[config.mk]
export PLATFORM = asap7
export DESIGN_NAME = countdown_timer4_flat
export DESIGN_NICKNAME = d
export VERILOG_FILES = /design/src/rtl/countdown_timer4_if.sv /design/src/rtl/countdown_timer4.sv /design/src/flat_wrapper.sv
export SDC_FILE = /design/constraint.sdc
export NUM_CORES = 1
export LEC_CHECK = 0
export ABC_CLOCK_PERIOD_IN_PS = 180
export CAP_MARGIN = 30
export CORE_MARGIN = 0.75
export CORE_UTILIZATION = 40
export CORNER = BC
export DETAILED_ROUTE_END_ITERATION = 6
export DONT_BUFFER_PORTS = 1
export PLACE_DENSITY = 0.59
export SLEW_MARGIN = 20
export SYNTH_ARGS = -nofsm -noshare
export SYNTH_HDL_FRONTEND = slang
export SYNTH_SLANG_ARGS = --single-unit
export TNS_END_PERCENT = 10
[constraint.sdc]
# times in ps, capacitances in fF
create_clock -name clk -period 180 [get_ports clk]
set_input_delay 27 -clock clk [delete_from_list [all_inputs] [get_ports clk]]
set_output_delay 27 -clock clk [all_outputs]
set_load 3 [all_outputs]
[src/rtl/countdown_timer4_if.sv]
// Command/status bundle for countdown_timer4: start/stop/enable/mode controls in,
// registered count and status flags out.
interface countdown_timer4_if #(
  parameter int unsigned WIDTH = 4
);
  logic [WIDTH-1:0] load_val;
  logic             start;
  logic             stop;
  logic             en;
  logic             periodic;
  logic [WIDTH-1:0] out;
  logic             busy;
  logic             tc;
  logic             done;

  modport master (
    output load_val, start, stop, en, periodic,
    input  out, busy, tc, done
  );

  modport slave (
    input  load_val, start, stop, en, periodic,
    output out, busy, tc, done
  );
endinterface

[src/rtl/countdown_timer4.sv]
// Loadable down-counter with one-shot and periodic (auto-reload) modes.
// Emits a one-cycle terminal-count pulse; done latches one-shot completion.
module countdown_timer4 #(
  parameter int unsigned WIDTH = 4
) (
  input  logic                 clk,
  input  logic                 reset,
  countdown_timer4_if.slave    bus
);

  typedef enum logic [1:0] {
    IDLE = 2'd0,
    RUN  = 2'd1,
    DONE = 2'd2
  } state_t;

  state_t           state, state_n;
  logic [WIDTH-1:0] cnt, cnt_n;
  logic [WIDTH-1:0] reload, reload_n;
  logic             mode, mode_n;
  logic             tc_q, tc_n;
  logic             done_q, done_n;
  logic             load_zero;

  assign load_zero = (bus.load_val == WIDTH'(0));

  // State and datapath registers
  always_ff @(posedge clk or posedge reset) begin
    if (reset) begin
      state  <= IDLE;
      cnt    <= '0;
      reload <= '0;
      mode   <= 1'b0;
      tc_q   <= 1'b0;
      done_q <= 1'b0;
    end else begin
      state  <= state_n;
      cnt    <= cnt_n;
      reload <= reload_n;
      mode   <= mode_n;
      tc_q   <= tc_n;
      done_q <= done_n;
    end
  end

  // Next-state: stop beats start beats counting in every state
  always_comb begin
    state_n  = state;
    cnt_n    = cnt;
    reload_n = reload;
    mode_n   = mode;
    tc_n     = 1'b0;
    done_n   = done_q;

    if (bus.stop) begin
      state_n = IDLE;
      done_n  = 1'b0;
    end else if (bus.start) begin
      // A zero load completes immediately so periodic mode cannot spin on a zero period
      if (load_zero) begin
        cnt_n   = '0;
        tc_n    = 1'b1;
        done_n  = 1'b1;
        state_n = DONE;
      end else begin
        reload_n = bus.load_val;
        mode_n   = bus.periodic;
        cnt_n    = bus.load_val;
        done_n   = 1'b0;
        state_n  = RUN;
      end
    end else begin
      unique case (state)
        RUN: begin
          if (bus.en) begin
            if (cnt > WIDTH'(1)) begin
              cnt_n = cnt - WIDTH'(1);
            end else begin
              tc_n = 1'b1;
              if (mode) begin
                cnt_n = reload;
              end else begin
                cnt_n   = '0;
                done_n  = 1'b1;
                state_n = DONE;
              end
            end
          end
        end
        DONE: begin
          cnt_n = '0;
        end
        default: begin
        end
      endcase
    end
  end

  assign bus.out  = cnt;
  assign bus.tc   = tc_q;
  assign bus.done = done_q;
  assign bus.busy = (state == RUN);

endmodule

[src/flat_wrapper.sv]
// flat-port wrapper written by rule: the top's interface ports become plain ports
module countdown_timer4_flat 
#(
  parameter int unsigned WIDTH = 4
)
  (clk, reset, bus_load_val, bus_start, bus_stop, bus_en, bus_periodic, bus_out, bus_busy, bus_tc, bus_done);
  countdown_timer4_if #(.WIDTH(WIDTH)) bus_i ();
  input  logic clk;
  input  logic reset;
  input wire logic [$bits(bus_i.load_val)-1:0] bus_load_val;
  input wire logic [$bits(bus_i.start)-1:0] bus_start;
  input wire logic [$bits(bus_i.stop)-1:0] bus_stop;
  input wire logic [$bits(bus_i.en)-1:0] bus_en;
  input wire logic [$bits(bus_i.periodic)-1:0] bus_periodic;
  output wire logic [$bits(bus_i.out)-1:0] bus_out;
  output wire logic [$bits(bus_i.busy)-1:0] bus_busy;
  output wire logic [$bits(bus_i.tc)-1:0] bus_tc;
  output wire logic [$bits(bus_i.done)-1:0] bus_done;
  assign bus_i.load_val = bus_load_val;
  assign bus_i.start = bus_start;
  assign bus_i.stop = bus_stop;
  assign bus_i.en = bus_en;
  assign bus_i.periodic = bus_periodic;
  assign bus_out = bus_i.out;
  assign bus_busy = bus_i.busy;
  assign bus_tc = bus_i.tc;
  assign bus_done = bus_i.done;
  countdown_timer4 #(.WIDTH(WIDTH)) u_core (.clk(clk), .reset(reset), .bus(bus_i));
endmodule
==> metrics.md, run 1 <==
| Metric | Value |
|---|---|
| Switch share | 34.7% |
| Number of H-tree levels | 1 |
| FILL cells | 143 |
| CTS sink count | 12 |
| Max-cap violations | 0 |
| Core area | 24.7 um2 |
| Area grow syn2layout | 26.5% |
| Setup crit end kind | flip-flop |
| Cell count of the worst hold path | 2 |
| Min-delay src | bus_stop |
| Final Max Tran Viols | 0 |
| XOR/XNOR Fraction of Synth Area | 0% |
| CTS tree | built |
| Mapped Area | 10.3 um2 |
| Post-synthesis register bit count | 12 |
| Comb pwr share | 35.5% |
| Hold-fix buffers, CTS | 7 |
| Total grt overflow | 0 |
| Routability cong. | 0.507 |
| Worst r2r src | u_core.bus.done |
| Leakage Power | 0.00577 uW |
| Hold WS | 2.02 ps |
| Worst Skew | 1.89 ps |
| Clock transition at path regs | 17 ps |
| DIE AREA | 43.3 um2 |
| Net Switching | 107 uW |
| Post-route cell area | 13.1 um2 |
| Largest family of logic cells by synthesized area | compound AO/OA/AOI/OAI gates |
| Routed Wire Length | 195 um |
| Io pins | 17 |
| Bufs and invs on worst path | 1 |
| DRC viols | 0 |
| Worst path top cell family by delay | compound AO/OA/AOI/OAI gates |
| Worst-Skew Late Latency | 31 ps |
| Post-synthesis simple-gate area fraction | 20.6% |
| Area of placed instances | 12.2 um2 |
| CP max stage cell | DFFASRHQNx1 |
| CTS root buffer | BUFx2 |
| Post-CTS Setup Inserts | 0 |
| DR vias/cell | 5.60 |
| Hpwl dp | 147 um |
| Worst-margin pin slew | 72.3 ps |
| Final Non-Filler Cells | 136 |
| Clk pwr share | 26.7% |
| Reg-to-Reg End | u_core.bus.out[1] |
| Row count | 18 |
| Post-DRT Antenna Nets | 0 |
| Reg2reg setup slack | 8 ps |
| 1st-iter DRT viols | 4 |
| CP Launch Type | flip-flop |
| Int Power | 202 uW |
| Fraction of layout cells with a size suffix above 1 | 33.0% |
| Vias | 761 |
| Highest Clock Rate | 5810 MHz |
| CTS Buffer Depth | 2 |
| First-pass GRT wire length | 320 um |
| YS warnings | 1 |
| Drt wl/cell | 1.43 um |
| Max incr delay on CP | 56 ps |
| Sequential fraction of design power | 37.8% |
| VDD IR max | 0.00618 V |
| Worst EP required | 198 ps |
| Compound-gate portion of the synthesized area | 28.2% |
| Synth Instances | 74 |
| Placed cell count | 125 |
| I/O Buffers | 0 |
| TritonCTS Buffers | 3 |
| Setup CP Type | reg -> reg |
| Crit-path cells | INVx3, AO21x2, OAI21x1, AO21x1, OA21x2 |
| Cts repair resizes | 0 |
| Layout Nets | 111 |
| Syn_area_per_cell | 0.140 um2 |
| WHS Endpoint | u_core.bus.done |
| CP Max Fanout | 8 |
| Distinct cells, synth | 23 |
| Setup violation total in the final timing report | 0 |
| Power Density | 23,600 nW/um2 |
| Minimum clock period | 172 ps |
| Vias in the first global route | 728 |
| Die width | 6.58 um |
| R2R depth | 5 |
| Leading cell types in the layout, fill and taps excluded | 12 x DFFASRHQNx1, 12 x TIEHIx1, 10 x BUFx2 |
| Total Neg Setup Slack | 0 ps |
| Slew Limit Headroom | 77.4% |
| Die height | 6.58 um |
| DRT Pass-1 Iters | 2 |
| CP arrival | 191 ps |
| Largest net degree at the start of global routing | 13 |
| Unrepaired setup endpoints after global routing | false |
| Final Hold Fails | 0 |
| Total global-route track usage | 6.10% |
| HP Class | in -> reg |
| Status | complete, no violations |
| Antenna diode count | 0 |
| Adder-cell share of the synthesized area | 0% |
| Final period utilization | 95.7% |
| Seq/Total Area, Yosys | 44.0% |
| Initial Util | 41.9% |
## synthesized netlist by cell type
cell type	instances	area, um2
AO21x2	1	0.102
INVx1	8	0.350
INVx3	1	0.0729
TIEHIx1	1	0.0437
AND4x1	1	0.102
DFFASRHQNx1	12	4.55
AO32x1	2	0.233
AOI21x1	4	0.467
NAND2x2	1	0.146
AO21x1	5	0.437
AOI22x1	2	0.292
AOI211x1	2	0.350
OR3x1	2	0.175
NOR2x1	3	0.262
AND3x1	4	0.350
BUFx2	1	0.0729
NAND2x1	6	0.525
OAI21x1	1	0.117
OR4x1	3	0.306
OA21x2	9	0.919
INVx2	1	0.0583
AND2x2	3	0.262
BUFx6f	1	0.146
## worst max-delay path by stage
stage	from	end	slack [ps]	cells past startpoint
finish	u_core.bus.done	u_core.bus.out[1]	8	5
global route	u_core.bus.done	u_core.bus.out[1]	3	5
CTS	u_core.bus.done	u_core.bus.out[1]	9	5
detailed placement	u_core.bus.done	u_core.bus.out[1]	12	5
global placement	u_core.bus.done	u_core.bus.out[1]	14	5
floorplan	u_core.bus.done	u_core.bus.out[1]	18	5
## logic make-up (layout without fill, tap and decap cells)
| family | after synthesis | after routing |
|---|---|---|
| AO/OA/AOI/OAI | 26 | 26 |
| AND/OR/NAND/NOR | 23 | 23 |
| flip-flops | 12 | 12 |
| buffers and inverters | 12 | 27 |
| other | 1 | 12 |
## layout make-up
cell class              count  area (um2)  area share [%]
multi-input cells          49        5.04            38.6
flip-flops and latches     12        4.55            34.8
well taps                  36        1.05            8.03
repair buffers             13        1.04            7.92
tie cells                  12       0.525            4.01
inverters                  10       0.481            3.68
clock buffers               4       0.394            3.01
## stage by stage
step                      worst slack [ps]  total power, uW  utilization [%]
after global placement                13.9              224             49.3
after global routing                  3.23              321             53.0
after floorplan                       18.1              204                -
final                                 7.75              309             53.0
after detailed placement              11.7              224             49.3
after CTS                             9.02              310             53.0
## metal layers
metal	wire length [um]	track usage (%)	vias up	share of wire (%)
M1	-	-	296	-
M2	75	13.3	405	38
M3	90	11.5	45	46
M4	19	2.50	15	9.7
M5	10	2.80	0	5.1
M6	0	0	0	0
M7	0	0	-	0
## power groups by stage
stage | Combinational (uW) | Clock (uW) | Sequential (uW)
floorplan | 83.7 | 0 | 120
global placement | 105 | 0 | 119
detailed placement | 105 | 0 | 119
CTS | 110 | 83.2 | 117
global route | 115 | 87.5 | 118
finish | 110 | 82.5 | 117
## registers in the layout (all words and copies together) (netlist names)
register	cells
u_core.reload	4
u_core.bus.done	1
u_core.state	1
u_core.bus.out	4
u_core.bus.tc	1
u_core.mode	1
Power figures use the tool's default switching activity.
==> run 2, diff against run 1 <==
- ABC_CLOCK_PERIOD_IN_PS: 180 -> 203
- clock period: 180 -> 203 ps (I/O delays scaled with it)
==> metrics.md, run 2 (synthesis results as in run 1) <==
| Metric | Value |
|---|---|
| Status | complete, no violations |
| Setup crit end kind | flip-flop |
| Vias | 721 |
| Antenna diode count | 0 |
| CTS Buffer Depth | 2 |
| Max-cap violations | 0 |
| Hpwl dp | 145 um |
| Post-DRT Antenna Nets | 0 |
| I/O Buffers | 0 |
| DRC viols | 0 |
| M3 Usage GRT | 11.0% |
| Worst-Skew Late Latency | 30 ps |
| Leakage Power | 0.00513 uW |
| Reg2reg setup slack | 29 ps |
| Crit-path cells | INVx3, AO21x2, OAI21x1, AO21x1, OA21x2 |
| WHS Endpoint | u_core.bus.done |
| DRT Pass-1 Iters | 2 |
| Vias in the first global route | 709 |
| Cell count of the worst hold path | 2 |
| M4 wire len | 19 um |
| Routability cong. | 0.504 |
| CP max stage cell | DFFASRHQNx1 |
| FILL cells | 140 |
| CTS tree | built |
| Final period utilization | 85.9% |
| Max incr delay on CP | 55 ps |
| Initial Util | 41.9% |
| Total Neg Setup Slack | 0 ps |
| Wire length on M3 | 84 um |
| Setup violation total in the final timing report | 0 |
| Total grt overflow | 0 |
| Worst EP required | 220 ps |
| Min-delay src | bus_start |
| TritonCTS Buffers | 3 |
| Row count | 18 |
| 1st-iter DRT viols | 19 |
| Worst-margin pin slew | 73.1 ps |
| Leading cell types in the layout, fill and taps excluded | 12 x DFFASRHQNx1, 12 x TIEHIx1, 9 x OA21x2 |
| Sequential fraction of design power | 43.4% |
| CP Launch Type | flip-flop |
| Hold WS | 1.29 ps |
| Clock transition at path regs | 15 ps |
| Io pins | 17 |
| Bufs and invs on worst path | 1 |
| Final Non-Filler Cells | 126 |
| Clk pwr share | 20.3% |
| First-pass GRT wire length | 314 um |
| M2 WL | 70 um |
| Minimum clock period | 174 ps |
| Layout Nets | 102 |
| Total global-route track usage | 5.93% |
| CP arrival | 192 ps |
| Grt peak-use layer | M2 |
| Slew Limit Headroom | 77.2% |
| Post-CTS Setup Inserts | 0 |
| Final Hold Fails | 0 |
| Die width | 6.58 um |
| Power Density | 19,500 nW/um2 |
| GR Util M4 | 2.50% |
| M2 Track Usage GR | 12.8% |
| Largest net degree at the start of global routing | 13 |
| Net Switching | 88.5 uW |
| Drt wl/cell | 1.48 um |
| HP Class | in -> reg |
| Cts repair resizes | 0 |
| R2R depth | 5 |
| Number of stages on the worst setup path | 5 |
| Setup CP Type | reg -> reg |
| Routed Wire Length | 186 um |
| Worst Skew | 1.54 ps |
| CTS sink count | 12 |
| Worst r2r src | u_core.bus.done |
| Highest Clock Rate | 5730 MHz |
| Placed cell count | 122 |
| Final Max Tran Viols | 0 |
| Die height | 6.58 um |
| DR vias/cell | 5.72 |
| Comb pwr share | 36.4% |
| VDD IR max | 0.00519 V |
| Hold-fix buffers, CTS | 0 |
| Tot Pwr | 238 uW |
| Fin util | 49.5% |
| DIE AREA | 43.3 um2 |
| CP Max Fanout | 8 |
| Worst path top cell family by delay | compound AO/OA/AOI/OAI gates |
| Unrepaired setup endpoints after global routing | false |
| Fraction of layout cells with a size suffix above 1 | 25.6% |
| Switch share | 37.1% |
| Core area | 24.7 um2 |
| Int Power | 150 uW |
| CTS root buffer | BUFx2 |
| Number of H-tree levels | 1 |
| Area grow syn2layout | 18.1% |
| Reg-to-Reg End | u_core.bus.out[1] |
[run 2: cell types whose count changed in the layout (fill, tap and decap cells not counted)]
cell   delta
BUFx3     -3
BUFx2     -6
BUFx8     -1
[run 2: worst max-delay path by stage]
| stage | end | start | slack, ps |
|---|---|---|---|
| after floorplan | u_core.bus.out[1] | u_core.bus.done | 41 |
| after global placement | u_core.bus.out[1] | u_core.bus.done | 31 |
| after detailed placement | u_core.bus.out[1] | u_core.bus.done | 32 |
| after CTS | u_core.bus.out[1] | u_core.bus.done | 29 |
| after global routing | u_core.bus.out[1] | u_core.bus.done | 24 |
| final | u_core.bus.out[1] | u_core.bus.done | 29 |
[run 2: stage by stage]
stage	area (um2)	worst slack, ps
3_5_place_dp	11.9	31.9
6_report	12.2	28.5
5_1_grt	12.2	24.0
4_1_cts	12.1	29.0
3_3_place_gp	11.9	31.0
2_1_floorplan	10.8	41.1
[run 2: power groups by stage]
stage          logic, uW  registers [uW]  clock network [uW]
2_1_floorplan       74.2             106                   0
3_3_place_gp        86.2             105                   0
3_5_place_dp        86.0             105                   0
4_1_cts             86.3             104                48.6
5_1_grt             91.1             104                52.1
6_report            86.6             103                48.3
[run 2: layout make-up]
| cell class | instances | area, um2 | area share [%] |
|---|---|---|---|
| Tie cell | 12 | 0.525 | 4.30 |
| Multi-Input combinational cell | 49 | 5.04 | 41.3 |
| Timing Repair Buffer | 4 | 0.335 | 2.75 |
| Clock buffer | 3 | 0.219 | 1.79 |
| Sequential cell | 12 | 4.55 | 37.3 |
| Tap cell | 36 | 1.05 | 8.60 |
| Inverter | 10 | 0.481 | 3.94 |
[run 2: worst register-to-register path, delay by kind of cell (launching register included)]
kind                   cells  stage delay (ps)
AOI/OAI and AO/OA          4               94
DFF                        1               55
buffers and inverters      1               12
[run 2: routing by layer]
metal  up-vias  part of all wire, %
M6           0                    0
M1         277                    -
M4          17                   10
M5           0                  5.9
M7           -                    0
M3          47                   45
M2         380                   38
==> run 3, diff against run 2 <==
- CORE_UTILIZATION: 40 -> 55
- CTS_BUF_LIST: default -> BUFx8_ASAP7_75t_R
- CTS_CLUSTER_DIAMETER: default -> 8
- PLACE_DENSITY: 0.59 -> 0.75
==> metrics.md, run 3 (synthesis results as in run 1) <==
| Metric | Value |
|---|---|
| Status | complete, no violations |
| Row count | 15 |
| Comb pwr share | 29.0% |
| Net Switching | 90.5 uW |
| Core area | 17.5 um2 |
| Worst EP required | 222 ps |
| Post-DRT Antenna Nets | 0 |
| Post-CTS Setup Inserts | 0 |
| Final Hold Fails | 0 |
| Vias | 755 |
| FILL cells | 94 |
| Top sig layer | M5 |
| Sequential Area | 4.55 um2 |
| DIE AREA | 34.0 um2 |
| First-pass GRT wire length | 331 um |
| Die height | 5.84 um |
| Minimum clock period | 171 ps |
| Worst-Skew Late Latency | 32 ps |
| Total grt overflow | 0 |
| Cts repair resizes | 0 |
| Fraction of layout cells with a size suffix above 1 | 24.7% |
| Switch share | 31.7% |
| Highest Clock Rate | 5860 MHz |
| CTS root buffer | BUFx8 |
| Antenna diode count | 0 |
| Max-cap violations | 0 |
| Area of the multi-input gates | 5.04 um2 |
| Sequential fraction of design power | 37.3% |
| Hold-fix buffers, CTS | 1 |
| Area grow syn2layout | 18.5% |
| Worst Skew | 1.03 ps |
| Setup crit end kind | flip-flop |
| CP Launch Type | flip-flop |
| Setup violation total in the final timing report | 0 |
| Vias in the first global route | 767 |
| Min-delay src | bus_load_val[3] |
| 1st-iter DRT viols | 2 |
| CTS tree | built |
| Power Density | 23,300 nW/um2 |
| Total global-route track usage | 7.65% |
| Drt wl/cell | 1.55 um |
| Max incr delay on CP | 53 ps |
| Slew Limit Headroom | 77.4% |
| CP max stage cell | DFFASRHQNx1 |
| Setup CP Type | reg -> reg |
| VDD IR max | 0.00720 V |
| Final Max Tran Viols | 0 |
| CP arrival | 190 ps |
| Wire length on M3 | 85 um |
| M4 wire len | 23 um |
| Routability cong. | 0.507 |
| Leakage Power | 0.00540 uW |
| Die width | 5.84 um |
| Worst path top cell family by delay | compound AO/OA/AOI/OAI gates |
| Number of H-tree levels | 1 |
| DR vias/cell | 6.34 |
| Routed Wire Length | 184 um |
| Clock transition at path regs | 9 ps |
| Int Power | 195 uW |
| CP Max Fanout | 8 |
| CP Launch Point | u_core.bus.done |
| Hold WS | 0.729 ps |
| Tot Pwr | 286 uW |
| Bufs and invs on worst path | 1 |
| Largest net degree at the start of global routing | 13 |
| DRC viols | 0 |
| Layout Nets | 101 |
| Io pins | 17 |
| Unrepaired setup endpoints after global routing | false |
| Clk pwr share | 33.7% |
| M2 WL | 63 um |
| Total Neg Setup Slack | 0 ps |
| Hpwl dp | 141 um |
| Worst r2r src | u_core.bus.done |
| Worst-margin pin slew | 72.4 ps |
| Initial Util | 59.1% |
| CTS Buffer Depth | 2 |
| TritonCTS Buffers | 3 |
| CTS sink count | 12 |
| Crit-path cells | INVx3, AO21x2, OAI21x1, AO21x1, OA21x2 |
| I/O Buffers | 0 |
| DRT Pass-1 Iters | 2 |
| Final period utilization | 84.1% |
| Leading cell types in the layout, fill and taps excluded | 12 x DFFASRHQNx1, 12 x TIEHIx1, 9 x OA21x2 |
| HP Class | in -> reg |
[run 3: final cells by class]
cell class	count	share of cell area [%]
Multi-Input combinational cell	49	41.2
Timing Repair Buffer	3	2.02
Clock buffer	3	4.29
Tie cell	12	4.29
Sequential cell	12	37.1
Tap cell	30	7.14
Inverter	10	3.93
[run 3: worst paths after layout]
| check | endpoint | slack [ps] | cells past startpoint |
|---|---|---|---|
| max | u_core.bus.out[1] | 32 | 5 |
| min | u_core.reload[3] | 0.7 | 1 |
| max reg2reg | u_core.bus.out[1] | 32 | 5 |
| min reg2reg | u_core.reload[2] | 48 | 2 |
| max in group asynchronous | u_core.reload[0] | 190 | 1 |
| min in group asynchronous | u_core.bus.out[0] | 2 | 1 |
[run 3: power groups by stage]
stage / registers (uW) / logic [uW] / clock network [uW]
after global routing: 108 / 87.2 / 100
after CTS: 106 / 82.6 / 96.6
after detailed placement: 107 / 81.7 / 0
after global placement: 107 / 81.3 / 0
final: 106 / 82.7 / 96.3
after floorplan: 106 / 74.2 / 0
[run 3: through the flow]
| step | worst slack [ps] | cells | cell area (um2) | util [%] |
|---|---|---|---|---|
| final | 32.3 | 119 | 12.2 | 70.0 |
| after global routing | 27.3 | 119 | 12.2 | 70.0 |
| after CTS | 32.7 | 119 | 12.2 | 70.0 |
| after detailed placement | 34.2 | 115 | 11.6 | 66.6 |
| after global placement | 36.6 | 115 | 11.6 | 66.6 |
| after floorplan | 41.1 | 85 | 10.8 | - |
[run 3: metal layers]
metal  track usage [%]  vias up
M1                   -      275
M2                16.7      399
M3                14.0       64
M4                3.61       17
M5                3.50        0
M6                   0        0
M7                   0        -
